### src/rtl/alu_arbiter.sv
// -----------------------------------------------------------------------------
// alu_arbiter
//   Two requesters share one ALU through a round-robin arbiter. Each accepted
//   operation runs through IDLE -> EXEC -> RESP. The response is held on the
//   rsp_* outputs until the consumer handshakes it. The bus then returns to
//   IDLE.
//
// Parameters
//   Ancho            operand/result width in bits (>= 2)
//
// Ports
//   clk, rst_n       rising-edge clock, asynchronous active-low reset
//   reqN_valid       requester N has an operation pending
//   reqN_ready       requester N accepted this cycle (combinational, IDLE only)
//   reqN_a/b         operands of requester N
//   reqN_op          ALU operation code (legal 4'h0-4'h9)
//   reqN_flagin      ALU flag input of requester N
//   rsp_valid        response held on rsp_*
//   rsp_ready        consumer accepts the response
//   rsp_id           requester that owns the response
//   rsp_result       registered ALU result
//   rsp_flags        registered ALU flag (carry / borrow / shifted-out bit)
//   rsp_zero         registered zero flag
//   rsp_err          illegal opcode was captured
//   grant_cnt0/1     saturating grant counters (only with ALU_ARB_STATS_EN)
//
// Configuration
//   ALU_ARB_STATS_EN  when defined, adds the grant_cnt0 / grant_cnt1 outputs
// -----------------------------------------------------------------------------

// Shared ALU. The opcode map is listed below:
//   0 ADD   a+b             flag = carry
//   1 ADDC  a+b+flagin      flag = carry
//   2 SUB   a-b             flag = borrow
//   3 SUBB  a-b-flagin      flag = borrow
//   4 AND   5 OR   6 XOR   7 NOT a      flag = 0
//   8 SHL   {a[W-2:0],flagin}           flag = a[W-1]
//   9 SHR   {flagin,a[W-1:1]}           flag = a[0]
module alu_arbiter_alu #(
  parameter int Ancho = 4
) (
  input  logic [Ancho-1:0] a,
  input  logic [Ancho-1:0] b,
  input  logic [3:0]       op,
  input  logic             flagin,
  output logic [Ancho-1:0] alu_result,
  output logic             alu_flags,
  output logic             z
);

  // One extra bit on top carries the flag for the arithmetic and shift ops.
  logic [Ancho:0] wide;

  always_comb begin
    wide = '0;
    unique case (op)
      4'h0: wide = {1'b0, a} + {1'b0, b};
      4'h1: wide = {1'b0, a} + {1'b0, b} + {{Ancho{1'b0}}, flagin};
      4'h2: wide = {1'b0, a} - {1'b0, b};
      4'h3: wide = {1'b0, a} - {1'b0, b} - {{Ancho{1'b0}}, flagin};
      4'h4: wide = {1'b0, a & b};
      4'h5: wide = {1'b0, a | b};
      4'h6: wide = {1'b0, a ^ b};
      4'h7: wide = {1'b0, ~a};
      4'h8: wide = {a, flagin};
      4'h9: wide = {a[0], flagin, a[Ancho-1:1]};
      default: wide = '0;
    endcase
  end

  assign alu_result = wide[Ancho-1:0];
  assign alu_flags  = wide[Ancho];
  assign z          = (wide[Ancho-1:0] == '0);

endmodule

module alu_arbiter #(
  parameter int Ancho = 4
) (
  input  logic             clk,
  input  logic             rst_n,
  input  logic             req0_valid,
  output logic             req0_ready,
  input  logic [Ancho-1:0] req0_a,
  input  logic [Ancho-1:0] req0_b,
  input  logic [3:0]       req0_op,
  input  logic             req0_flagin,
  input  logic             req1_valid,
  output logic             req1_ready,
  input  logic [Ancho-1:0] req1_a,
  input  logic [Ancho-1:0] req1_b,
  input  logic [3:0]       req1_op,
  input  logic             req1_flagin,
  output logic             rsp_valid,
  input  logic             rsp_ready,
  output logic             rsp_id,
  output logic [Ancho-1:0] rsp_result,
  output logic             rsp_flags,
  output logic             rsp_zero,
  output logic             rsp_err
`ifdef ALU_ARB_STATS_EN
  ,
  output logic [7:0]       grant_cnt0,
  output logic [7:0]       grant_cnt1
`endif
);

  typedef enum logic [1:0] {
    IDLE = 2'd0,
    EXEC = 2'd1,
    RESP = 2'd2
  } state_t;

  state_t           state;
  logic             last_grant;
  logic [Ancho-1:0] cap_a;
  logic [Ancho-1:0] cap_b;
  logic [3:0]       cap_op;
  logic             cap_flagin;
  logic             cap_id;

  logic             grant;
  logic             grant_id;
  logic [Ancho-1:0] alu_result;
  logic             alu_flags;
  logic             alu_zero;
  logic             op_legal;

  // Arbitration. On contention, the requester that was not served last wins.
  // A lone requester always wins. rst_n is included so that no ready pulse
  // can leak while reset is asserted.
  always_comb begin
    grant_id = 1'b0;
    if (req0_valid && req1_valid) begin
      grant_id = ~last_grant;
    end else begin
      grant_id = req1_valid;
    end
    grant      = rst_n && (state == IDLE) && !rsp_valid && (req0_valid || req1_valid);
    req0_ready = grant && !grant_id;
    req1_ready = grant && grant_id;
  end

  assign op_legal = (cap_op <= 4'h9);

  alu_arbiter_alu #(
    .Ancho(Ancho)
  ) u_alu (
    .a          (cap_a),
    .b          (cap_b),
    .op         (cap_op),
    .flagin     (cap_flagin),
    .alu_result (alu_result),
    .alu_flags  (alu_flags),
    .z          (alu_zero)
  );

  always_ff @(posedge clk or negedge rst_n) begin
    if (!rst_n) begin
      state      <= IDLE;
      last_grant <= 1'b1;
      cap_a      <= '0;
      cap_b      <= '0;
      cap_op     <= '0;
      cap_flagin <= 1'b0;
      cap_id     <= 1'b0;
      rsp_valid  <= 1'b0;
      rsp_id     <= 1'b0;
      rsp_result <= '0;
      rsp_flags  <= 1'b0;
      rsp_zero   <= 1'b0;
      rsp_err    <= 1'b0;
    end else begin
      unique case (state)
        IDLE: begin
          if (grant) begin
            cap_a      <= grant_id ? req1_a      : req0_a;
            cap_b      <= grant_id ? req1_b      : req0_b;
            cap_op     <= grant_id ? req1_op     : req0_op;
            cap_flagin <= grant_id ? req1_flagin : req0_flagin;
            cap_id     <= grant_id;
            last_grant <= grant_id;
            state      <= EXEC;
          end
        end
        EXEC: begin
          rsp_id    <= cap_id;
          rsp_valid <= 1'b1;
          if (op_legal) begin
            rsp_result <= alu_result;
            rsp_flags  <= alu_flags;
            rsp_zero   <= alu_zero;
            rsp_err    <= 1'b0;
          end else begin
            // Illegal opcodes bypass the ALU and report a zero result.
            rsp_result <= '0;
            rsp_flags  <= 1'b0;
            rsp_zero   <= 1'b1;
            rsp_err    <= 1'b1;
          end
          state <= RESP;
        end
        RESP: begin
          if (rsp_ready) begin
            rsp_valid <= 1'b0;
            state     <= IDLE;
          end
        end
        default: begin
          rsp_valid <= 1'b0;
          state     <= IDLE;
        end
      endcase
    end
  end

`ifdef ALU_ARB_STATS_EN
  always_ff @(posedge clk or negedge rst_n) begin
    if (!rst_n) begin
      grant_cnt0 <= 8'h00;
      grant_cnt1 <= 8'h00;
    end else begin
      if (req0_ready && (grant_cnt0 != 8'hFF)) begin
        grant_cnt0 <= grant_cnt0 + 8'h01;
      end
      if (req1_ready && (grant_cnt1 != 8'hFF)) begin
        grant_cnt1 <= grant_cnt1 + 8'h01;
      end
    end
  end
`endif

endmodule

### config.mk
export PLATFORM = asap7
export DESIGN_NAME = alu_arbiter
export DESIGN_NICKNAME = d
export VERILOG_FILES = /design/src/rtl/alu_arbiter.sv
export SDC_FILE = /design/constraint.sdc
export NUM_CORES = 1
export LEC_CHECK = 0
export BUFFER_PORTS_ARGS = -buffer_cell BUFx4_ASAP7_75t_R
export CORE_MARGIN = 1
export CORE_UTILIZATION = 50
export CORNER = BC
export CTS_CLUSTER_SIZE = 10
export DETAILED_ROUTE_END_ITERATION = 10
export MAX_ROUTING_LAYER = M5
export PLACE_DENSITY = 0.74
export SYNTH_ARGS = -nofsm -noshare
export SYNTH_HDL_FRONTEND = slang
export SYNTH_HIERARCHICAL = 1
export SYNTH_MINIMUM_KEEP_SIZE = 0
export SYNTH_SLANG_ARGS = --single-unit
### constraint.sdc
# times in ps, capacitances in fF
create_clock -name clk -period 440 [get_ports clk]
set_input_delay 22 -clock clk [delete_from_list [all_inputs] [get_ports clk]]
set_output_delay 22 -clock clk [all_outputs]
set_load 3 [all_outputs]
Word-level counts from Yosys, hierarchy flattened
Index checks and enable logic that the tools add are counted.
{"block": "op_classes", "addsub": 4, "n_bitwise": 6, "n_reduce_logical": 15, "mux": 15, "n_eq_ne": 13, "n_lt_le_gt_ge": 1}
{"operator": "one-hot mux 5 bit (10 select lines)", "n": 1}
{"operator": "== test 4 x 3 -> 1 bit, second input constant", "n": 4}
{"operator": "two-way mux 4 bit", "n": 4}
{"operator": "== test 4 x 2 -> 1 bit, second input constant", "n": 2}
{"operator": "== test 4 bit, second input constant", "n": 2}
{"operator": "logical NOT 4 bit", "n": 2}
{"operator": "logical AND 1 bit", "n": 6}
{"operator": "two-way mux 1 bit", "n": 6}
{"operator": "one-hot mux 2 bit (3 select lines)", "n": 1}
{"operator": "AND reduction 2 bit", "n": 3}
{"operator": "adder 4 x 4 -> 5 bit", "n": 1}
{"operator": "adder 5 x 1 -> 5 bit", "n": 1}
{"operator": "subtractor 4 x 4 -> 5 bit", "n": 1}
{"operator": "subtractor 5 x 1 -> 5 bit", "n": 1}
{"operator": "AND 4 bit", "n": 1}
{"operator": "== test 4 x 1 -> 1 bit, second input constant", "n": 1}
{"operator": "<= comparator 4 bit, second input constant", "n": 1}
{"operator": "two-way mux 2 bit", "n": 2}
{"operator": "!= test 2 bit, second input constant", "n": 2}
{"operator": "NOT 4 bit", "n": 1}
{"operator": "bitwise OR 4 bit", "n": 1}
{"operator": "XOR 4 bit", "n": 1}
{"operator": "one-hot mux 1 bit (3 select lines)", "n": 1}
{"operator": "== test 2 x 1 -> 1 bit, second input constant", "n": 1}
{"operator": "5 further kinds", "n": 7}
{"block": "totals", "word_cells": 67, "ff_bits": 26, "input_bits": 31, "out_inout_bits": 11}

Depth between registers and ports, before layout
Gate-level depths: netlist of run 1.
{"block": "logic_depth", "word_depth": 6, "depth_mapped": 15, "mapped_depth_nobuf": 15}

Modules after synthesis
Netlist of run 1, hierarchy kept.
{"module": "alu_arbiter", "cells_each": 124, "n_inst": 1, "area_each_um2": 18.560}
{"module": "alu_arbiter_alu", "cells_each": 114, "n_inst": 1, "area_each_um2": 11.504}

Least setup slack after synthesis of run 1
OpenSTA, ideal clock, no wires.
{"block": "synth_path", "kind": "reg2reg", "start": "reg cap_a[1]", "end": "reg rsp_zero", "stages_incl_launch_ff": 14, "setup_slack_ps": 126.3, "period_less_slack_ps": 313.7, "t_required_ps": 424.5, "arrival_ps": 298.2, "path_cell_list": "DFFASRHQNx1 -> INVx1 -> INVx1 -> FAx1 -> FAx1 -> NOR2x1 -> AO21x1 -> AO32x1 -> AO221x1 -> AO221x1 -> BUFx2 -> NOR3x2 -> INVx1 -> AOI22x1"}
{"block": "synth_between", "elab_chain_cells": 5, "word_cells_on_any_way": 11, "classes_between": "add/sub: 4; mux: 2; bitwise: 4; reduce/logical: 1"}
{"element": "start, declared", "line": "116", "text": "logic [Ancho-1:0] cap_a;"}
{"element": "start signal, assigned", "line": "177", "text": "cap_a <= grant_id ? req1_a : req0_a;"}
{"element": "subtractor 4 x 4 -> 5 bit or adder 4 x 4 -> 5 bit (tied branches)"}
{"element": "subtractor 5 x 1 -> 5 bit or adder 5 x 1 -> 5 bit (tied branches)", "line": "60, 58"}
{"element": "one-hot mux 5 bit (10 select lines) *", "line": "56", "text": "unique case (op)"}
{"element": "net alu_result[2]", "line": "124", "text": "logic [Ancho-1:0] alu_result;"}
{"element": "logical NOT 4 bit *", "line": "73", "text": "assign z = (wide[Ancho-1:0] == '0);"}
{"element": "net alu_zero", "line": "126", "text": "logic alu_zero;"}
{"element": "two-way mux 1 bit *", "line": "189", "text": "if (op_legal) begin"}
{"element": "end signal, assigned", "line": "192", "text": "rsp_zero <= alu_zero;"}
{"element": "end, declared", "line": "99", "text": "output logic rsp_zero,"}
Mark *: on every way through the listed nets, which the timed path passes. The rest lies on a longest branch.
A chain may end at the register's enable or synchronous reset.

Final worst setup path of run 1
Same ends and word-level chain as after synthesis.

==> results.json, run 1 <==
{
  "post_cts_resized": 0,
  "whs_ps": 6.241,
  "finalCritPeriodShare_pct": 76.17,
  "synth_warnings": 33,
  "synth_seq_cells": 26,
  "setup_viol_count_final": 0,
  "irDropWorstVdd_mv": 4.627,
  "start_util_pct": 51.50,
  "cts_tree": "built",
  "clk_pin_slew_worst_paths_ps": 35,
  "cts-root-buf": "BUFx2",
  "hp-class": "in2async",
  "fin_skew_ps": 3.425,
  "final_cell_mix": "47 x INVx1, 41 x BUFx4, 26 x DFFASRHQNx1, 26 x TIEHIx1, 21 x AND2x2",
  "cp-start-kind": "register",
  "cts_sinks": 26,
  "critPathCaptureType": "register",
  "grt_pass1_wl_um": 984,
  "chipWidth_um": 9.754,
  "track_usage_pct": 9.982,
  "drtAntennaViolNets": 0,
  "drcViolationCount": 0,
  "fin_util_pct": 62.59,
  "gp_congestion": 0.5803,
  "status": "finished, final reports clean",
  "worstSetupPathType": "reg2reg",
  "path_max_fanout": 8,
  "slew_violations": 0,
  "worstPathRequired_ps": 468,
  "grt_max_degree": 21,
  "synth_cells": 238,
  "synth-seq-area-share_pct": 32.78,
  "insertion_delay_ps": 38,
  "htree_levels": 1,
  "seq_area_um2": 9.856,
  "viasPerCell": 6.610,
  "area_growth_pct": 21.53,
  "hold_violations": 0,
  "worst_pin_slew_ps": 99.34,
  "die_h_um": 9.754,
  "die_area_um2": 95.14,
  "drive_above_1_share_pct": 37.00,
  "mostFrequentLayoutCell": "INVx1",
  "wl_m4_um": 63,
  "grt_pass1_vias": 2227,
  "multi_input_area_um2": 16.97,
  "firstDrtPassIters": 4,
  "slew_headroom_pct": 68.96,
  "n_fill_cell": 330,
  "post-cts-setup-buffers": 0,
  "p_leak_nw": 19.69,
  "syn_avg_cell_area_um2": 0.1263,
  "crit_arrival_ps": 363,
  "dp_hpwl_um": 465.8,
  "layout_setup_ws_ps": 104.9,
  "rsz0062_at_grt": "false",
  "grt-ovfl-total": 0,
  "period_minus_slack_ps": 335.1,
  "port_buffers": 41,
  "numCtsBuffers": 3,
  "num_rows": 28,
  "wl_m2_um": 202,
  "wl_m3_um": 301,
  "num_antenna_cells": 0,
  "cap_violations": 0,
  "drt-total-wl_um": 585,
  "post-place-ws_ps": 110.6,
  "finalSetupTns_ps": 0,
  "layout.nets": 338,
  "core_area_um2": 58.38,
  "fmax_mhz": 2984,
  "num_io_pins": 42,
  "wl_per_cell_um": 1.643,
  "p_per_area_nw_per_um2": 23030,
  "syn-cell-area_um2": 30.06,
  "cts_buffer_depth": 2,
  "first_iter_violations": 74,
  "dr_total_vias": 2353,
  "yosysUniqueCellTypes": 37
}
## logic make-up after synthesis
kind of cell	Yosys count	share of synthesized area, %
AOI/OAI and AO/OA	71	27.50
xor gates and xnor gates	7	3.831
adders and majority gates	7	4.510
buffers and inverters	61	10.62
DFF	26	32.78
other	1	0.1455
and+or+nand+nor	65	20.61
## path summary, 6_finish.rpt
path | start | end | slack [ps] | depth (start not counted)
hold reg to reg | rsp_zero$_DFFE_PN0P_ | rsp_zero$_DFFE_PN0P_ | 38 | 1
setup / recovery | cap_a[1]$_DFFE_PN0P_ | rsp_zero$_DFFE_PN0P_ | 105 | 14
min in group clk | rsp_ready | state[1]$_DFFE_PN0P_ | 11 | 4
setup reg to reg | cap_a[1]$_DFFE_PN0P_ | rsp_zero$_DFFE_PN0P_ | 105 | 14
hold / removal | rst_n | cap_flagin$_DFFE_PN0P_ | 6 | 3
max in group asynchronous | rst_n | cap_op[1]$_DFFE_PN0P_ | 392 | 4
## report_power, final
group          internal, mW  leakage, nW  total, mW  switching, mW
logic                 0.305         16.5      0.634          0.328
registers             0.147         3.03      0.168         0.0210
clock network        0.0108        0.179     0.0397         0.0289
## worst max-delay path, stage by stage (launching register included)
cell and delay (ps):
DFFASRHQNx1 44, INVx1 23, INVx1 25, FAx1 26, FAx1 20, INVx1 16, FAx1 30, INVx1 18
AO21x1 18, AO33x2 30, AO21x1 17, OR3x1 28, NOR3x2 9, INVx1 8, AOI22x1 10
## area by class of cell
cell class | count | area share (%)
sequential | 26 | 26.98
tap | 56 | 4.469
tie | 26 | 3.113
multi-input combinational | 150 | 46.45
clock inverter | 1 | 0.1995
inverter | 49 | 5.946
timing repair buffer | 45 | 12.25
clock buffer | 3 | 0.5986
## timing repair
action,4_1_cts,5_1_grt
endpoints found under the setup margin,0,0
hold endpoints to repair,27,0
hold buffers,4,0
## cell usage after synthesis (all sizes together)
| cell | count | area [um2] |
|---|---|---|
| INV | 49 | 2.172 |
| DFFASRHQN | 26 | 9.856 |
| AND2 | 22 | 1.983 |
| OA21 | 18 | 1.837 |
| AO221 | 15 | 2.187 |
| AO21 | 13 | 1.137 |
| BUF | 12 | 1.021 |
| AND3 | 11 | 0.9623 |
| NAND2 | 8 | 0.6998 |
| AO22 | 7 | 0.9185 |
| FA | 6 | 1.225 |
| OR3 | 6 | 0.5395 |
| AO32 | 5 | 0.5832 |
| XNOR2 | 5 | 0.8311 |
| AND4 | 4 | 0.4228 |
| NOR2 | 4 | 0.3499 |
| OAI21 | 4 | 0.4666 |
| OR2 | 4 | 0.3499 |
| OR4 | 4 | 0.4374 |
| AOI21 | 3 | 0.3499 |
| OA211 | 3 | 0.3499 |
| AO33 | 2 | 0.2916 |
| NOR3 | 2 | 0.4520 |
| XOR2 | 2 | 0.3208 |
| AOI22 | 1 | 0.1458 |
| MAJ | 1 | 0.1312 |
| TIEHI | 1 | 0.04374 |
## registers in the layout, summed over array words and instances, names as in the netlist
signal	flops
cap_a	4
cap_b	4
cap_op	4
rsp_result	4
state	2
cap_flagin	1
cap_id	1
last_grant	1
rsp_err	1
rsp_flags	1
rsp_id	1
rsp_valid	1
rsp_zero	1
## layer usage
layer / up-vias / part of all wire (%) / track usage (%)
M7: - / 0 / -
M6: 0 / 0 / -
M5: 0 / 3.2 / 1.891
M4: 22 / 11 / 1.982
M3: 176 / 51 / 16.67
M2: 1257 / 35 / 16.45
M1: 898 / - / -
## through the flow
| step | instance area, um2 | std cells | power [mW] |
|---|---|---|---|
| 4_1_cts | 36.54 | 356 | 0.8390 |
| 3_3_place_gp | 35.95 | 348 | 0.7966 |
| 6_report | 36.54 | 356 | 0.8416 |
| 2_1_floorplan | 31.16 | 263 | 0.7362 |
| 3_5_place_dp | 35.95 | 348 | 0.7998 |
| 5_1_grt | 36.54 | 356 | 0.8719 |
No activity file was read; power rests on OpenSTA's default activity.
==> run 2: changes to the inputs <==
clock period = 330 ps   (was 440 ps; I/O delays follow)
==> results.json, run 2 (synthesis gave the netlist of run 1 again) <==
{
  "p_switching_mw": 0.5089,
  "drcViolationCount": 0,
  "worst_pin_slew_ps": 102.8,
  "final_cell_mix": "46 x INVx1, 41 x BUFx4, 26 x DFFASRHQNx1, 26 x TIEHIx1, 21 x AND2x2",
  "power_mw": 1.156,
  "place_inst": 353,
  "wl_m3_um": 297,
  "grt_pass1_wl_mm": 1.018,
  "grt_pass1_vias": 2195,
  "clk_pin_slew_worst_paths_ps": 35,
  "layout_setup_ws_ps": 14.31,
  "post-cts-setup-buffers": 0,
  "hp-class": "in2reg",
  "gp_congestion": 0.5649,
  "finalSetupTns_ps": 0,
  "p_leak_nw": 20.01,
  "path_max_fanout": 5,
  "dp_hpwl_um": 470.8,
  "firstDrtPassIters": 6,
  "n_fill_cell": 368,
  "wl_per_cell_um": 1.661,
  "chipWidth_um": 9.754,
  "die_area_um2": 95.14,
  "power_frac_comb_pct": 76.0,
  "whs_ps": 5.301,
  "worstPathRequired_ps": 357,
  "viasPerCell": 6.472,
  "intPower_mw": 0.6471,
  "irDropWorstVdd_mv": 5.763,
  "setup_viol_count_final": 0,
  "drive_above_1_share_pct": 38.16,
  "period_minus_slack_ps": 315.7,
  "cts_tree": "built",
  "post-place-ws_ps": 15.95,
  "area_growth_pct": 22.79,
  "hold_violations": 0,
  "cap_violations": 0,
  "fin_util_pct": 63.24,
  "worstSetupPathType": "reg2reg",
  "htree_levels": 1,
  "pwr-share-seq_pct": 19.5,
  "num_io_pins": 42,
  "track_usage_pct": 10.45,
  "stdcell_count": 360,
  "design_area_um2": 36.92,
  "drt-total-wl_um": 598,
  "cp-start-kind": "register",
  "dr_total_vias": 2330,
  "switching_share_pct": 44.02,
  "insertion_delay_ps": 38,
  "die_h_um": 9.754,
  "critPathCaptureType": "register",
  "dpl_cell_area_um2": 36.39,
  "mostFrequentLayoutCell": "INVx1",
  "cts_buffer_depth": 2,
  "p_per_area_nw_per_um2": 31310,
  "num_rows": 28,
  "cts-root-buf": "BUFx2",
  "drtAntennaViolNets": 0,
  "status": "finished, final reports clean",
  "wl_m2_um": 218,
  "rsz0062_at_grt": "false",
  "slew_violations": 0,
  "fmax_mhz": 3168,
  "grt_max_degree": 27,
  "crit_arrival_ps": 343,
  "finalCritPeriodShare_pct": 95.66,
  "slew_headroom_pct": 67.87,
  "cts_sinks": 26,
  "clkPwrFrac_pct": 4.6,
  "numCtsBuffers": 3,
  "num_antenna_cells": 0,
  "start_util_pct": 51.50,
  "wl_m4_um": 60,
  "first_iter_violations": 65,
  "layout.nets": 342,
  "port_buffers": 41,
  "grt-ovfl-total": 0,
  "fin_skew_ps": 3.687,
  "core_area_um2": 58.38
}
==> run 2: changes by cell type in the layout (fill, tap and decap cells not counted), sizes merged <==
cell | previous run | this run
BUF | 48 | 52
==> run 2: layer usage <==
metal | part of all wire, % | GRT usage, % | vias up
M7 | 0 | - | -
M2 | 36 | 19.13 | 1227
M5 | 3.7 | 2.243 | 0
M1 | - | - | 906
M4 | 10 | 1.940 | 22
M3 | 50 | 15.76 | 175
M6 | 0 | - | 0
==> run 2: final timing paths <==
path                                            from                      to  slack (ps)  depth (start not counted)
min in group asynchronous                      rst_n   cap_op[0]$_DFFE_PN0P_          14                          3
max in group asynchronous                      rst_n  last_grant$_DFFE_PN1P_         279                          3
worst min register to register  rsp_zero$_DFFE_PN0P_    rsp_zero$_DFFE_PN0P_          38                          1
worst min-delay path                       rsp_ready    state[1]$_DFFE_PN0P_           5                          4
worst max-delay path            cap_a[0]$_DFFE_PN0P_    rsp_zero$_DFFE_PN0P_          14                         15
worst max register to register  cap_a[0]$_DFFE_PN0P_    rsp_zero$_DFFE_PN0P_          14                         15
==> run 2: layout make-up <==
type / count / area (um2) / area share, %
sequential: 26 / 9.856 / 26.70
clock buffer: 3 / 0.2187 / 0.5924
tap: 56 / 1.633 / 4.423
inverter: 49 / 2.187 / 5.924
timing repair buffer: 49 / 4.841 / 13.11
multi-input combinational: 150 / 16.97 / 45.97
tie: 26 / 1.137 / 3.081
clock inverter: 1 / 0.07290 / 0.1975
==> run 2: worst max-delay path, stage by stage, from the launching register on <==
cell         delay (ps)
DFFASRHQNx1          47
INVx2                14
INVx1                10
AND2x2               18
FAx1                 15
INVx1                12
FAx1                 17
INVx1                14
FAx1                 41
INVx1                16
XNOR2x2              27
AO22x1               18
OR3x1                29
NOR3x2                9
INVx1                 8
AOI22x1              10
==> run 2: repair_timing <==
action,in CTS,in global routing
setup endpoints to repair,0,1
endpoints found under the hold margin,27,0
gates resized for setup,0,1
hold buffers,3,0
==> run 2: power groups by stage <==
stage	clock, mW	combinational [mW]	sequential, mW
floorplan	0	0.756	0.225
global placement	0	0.870	0.228
detailed placement	0	0.874	0.229
CTS	0.0532	0.876	0.225
global route	0.0563	0.917	0.228
finish	0.0529	0.878	0.225
==> run 3: changes to the inputs <==
HOLD_SLACK_MARGIN = 8.0   (was default)
==> results.json, run 3 (synthesis gave the netlist of run 1 again) <==
{
  "worst_path_largest_cell_delay_ps": 48,
  "multi_input_area_um2": 16.97,
  "fin_util_pct": 64.36,
  "cpMostUsedCell": "INVx1",
  "grt-ovfl-total": 0,
  "viasPerCell": 6.417,
  "power_mw": 1.159,
  "dpl_cell_area_um2": 36.39,
  "cts_buffer_depth": 2,
  "dp_hpwl_um": 470.8,
  "holdCritStartpoint": "req0_a[1]",
  "wl_per_cell_um": 1.634,
  "port_buffers": 41,
  "reg2reg_from": "cap_a[0]$_DFFE_PN0P_",
  "rr_endpoint": "rsp_zero$_DFFE_PN0P_",
  "mostFrequentLayoutCell": "INVx1",
  "die_area_um2": 95.14,
  "p_per_area_nw_per_um2": 30850,
  "num_rows": 28,
  "hold_depth": 3,
  "core_area_um2": 58.38,
  "crit_arrival_ps": 343,
  "setup_viol_count_final": 0,
  "ff2ff_path_depth": 15,
  "critPathBufInv": 6,
  "final_cell_mix": "46 x INVx1, 41 x BUFx4, 26 x DFFASRHQNx1, 26 x TIEHIx1, 21 x AND2x2",
  "cts-root-buf": "BUFx2",
  "drtAntennaViolNets": 0,
  "cp-start-kind": "register",
  "cts_sinks": 26,
  "period_minus_slack_ps": 315.1,
  "drt-total-wl_um": 603,
  "area_growth_pct": 24.98,
  "finalCritPeriodShare_pct": 95.47,
  "slew_violations": 0,
  "place_inst": 353,
  "grt_max_degree": 27,
  "finalSetupTns_ps": 0,
  "grt_pass1_wl_mm": 1.023,
  "htree_levels": 1,
  "rsz0062_at_grt": "false",
  "clk_pin_slew_worst_paths_ps": 35,
  "drive_above_1_share_pct": 39.94,
  "fmax_mhz": 3174,
  "die_h_um": 9.754,
  "critical_path.cell_chain": "INVx2, INVx1, AND2x2, FAx1, INVx1, FAx1, INVx1, FAx1, INVx1, XNOR2x2, AO22x1, OR3x1, NOR3x2, INVx1, AOI22x1",
  "worstPathRequired_ps": 358,
  "gp_congestion": 0.5649,
  "dr_total_vias": 2368,
  "cap_violations": 0,
  "num_antenna_cells": 0,
  "n_fill_cell": 360,
  "num_io_pins": 42,
  "track_usage_pct": 10.51,
  "critical-path-slowest-cell": "DFFASRHQNx1",
  "insertion_delay_ps": 38,
  "start_util_pct": 51.50,
  "stdcell_count": 369,
  "path_delay_family": "buffers and inverters",
  "path_max_fanout": 5,
  "cts_tree": "built",
  "status": "finished, final reports clean",
  "grt_pass1_vias": 2221,
  "layout.nets": 351,
  "numCtsBuffers": 3,
  "worst_pin_slew_ps": 106.0,
  "p_leak_nw": 20.41,
  "min_to": "cap_a[1]$_DFFE_PN0P_",
  "irDropWorstVdd_mv": 5.659,
  "drcViolationCount": 0,
  "hp-class": "in2reg",
  "chipWidth_um": 9.754,
  "critPathCaptureType": "register",
  "reg2reg_slack_ps": 15,
  "seq_area_um2": 9.856,
  "slew_headroom_pct": 66.87,
  "worstSetupPathType": "reg2reg",
  "first_iter_violations": 77,
  "fin_skew_ps": 3.115,
  "hold_violations": 0,
  "firstDrtPassIters": 4,
  "design_area_um2": 37.57
}
## run 3: final cells by class
| class | instances | area share (%) |
|---|---|---|
| inverters | 49 | 5.821 |
| clock inverters | 1 | 0.1940 |
| multi-input cells | 150 | 45.17 |
| well taps | 56 | 4.346 |
| repair buffers | 58 | 14.63 |
| flip-flops and latches | 26 | 26.23 |
| clock buffers | 3 | 0.5821 |
| tie cells | 26 | 3.027 |
## run 3: metrics by stage
step / setup WS, ps / hold WS, ps
finish: 14.94 / 8.468
detailed placement: 15.95 / 26.04
global route: 1.928 / 8.152
CTS: 11.43 / 8.026
global placement: 20.73 / 26.01
floorplan: 16.27 / -9.292
## run 3: worst max path at each step
stage,end,cells past startpoint,slack (ps),from
after CTS,rsp_zero$_DFFE_PN0P_,15,11,cap_a[0]$_DFFE_PN0P_
after detailed placement,rsp_zero$_DFFE_PN0P_,15,16,cap_a[0]$_DFFE_PN0P_
after global placement,rsp_zero$_DFFE_PN0P_,14,21,cap_a[0]$_DFFE_PN0P_
after floorplan,rsp_zero$_DFFE_PN0P_,13,16,cap_a[1]$_DFFE_PN0P_
final,rsp_zero$_DFFE_PN0P_,15,15,cap_a[0]$_DFFE_PN0P_
after global routing,rsp_zero$_DFFE_PN0P_,15,2,cap_a[0]$_DFFE_PN0P_
## run 3: layer usage
metal	vias up	routed length [um]	track usage, %
M5	0	18	2.331
M2	1258	218	19.21
M4	20	60	1.771
M6	0	0	-
M1	924	-	-
M7	-	0	-
M3	166	305	15.95
## run 3: tightest hold or removal path: stages
cell	delay (ps)
BUFx4	15
AO221x1	18
OA21x2	12
## run 3: report_power, final
group / total (mW) / internal [mW] / switching (mW)
sequential: 0.225 / 0.196 / 0.0288
combinational: 0.881 / 0.438 / 0.443
clock: 0.0531 / 0.0144 / 0.0386
total: 1.16 / 0.649 / 0.510
## run 3: timing repair
action / 4_1_cts / 5_1_grt
setup buffers: 0 / 0
hold buffers: 7 / 5
endpoints found under the setup margin: 0 / 1
endpoints found under the hold margin: 31 / 5
gates resized for setup: 0 / 1
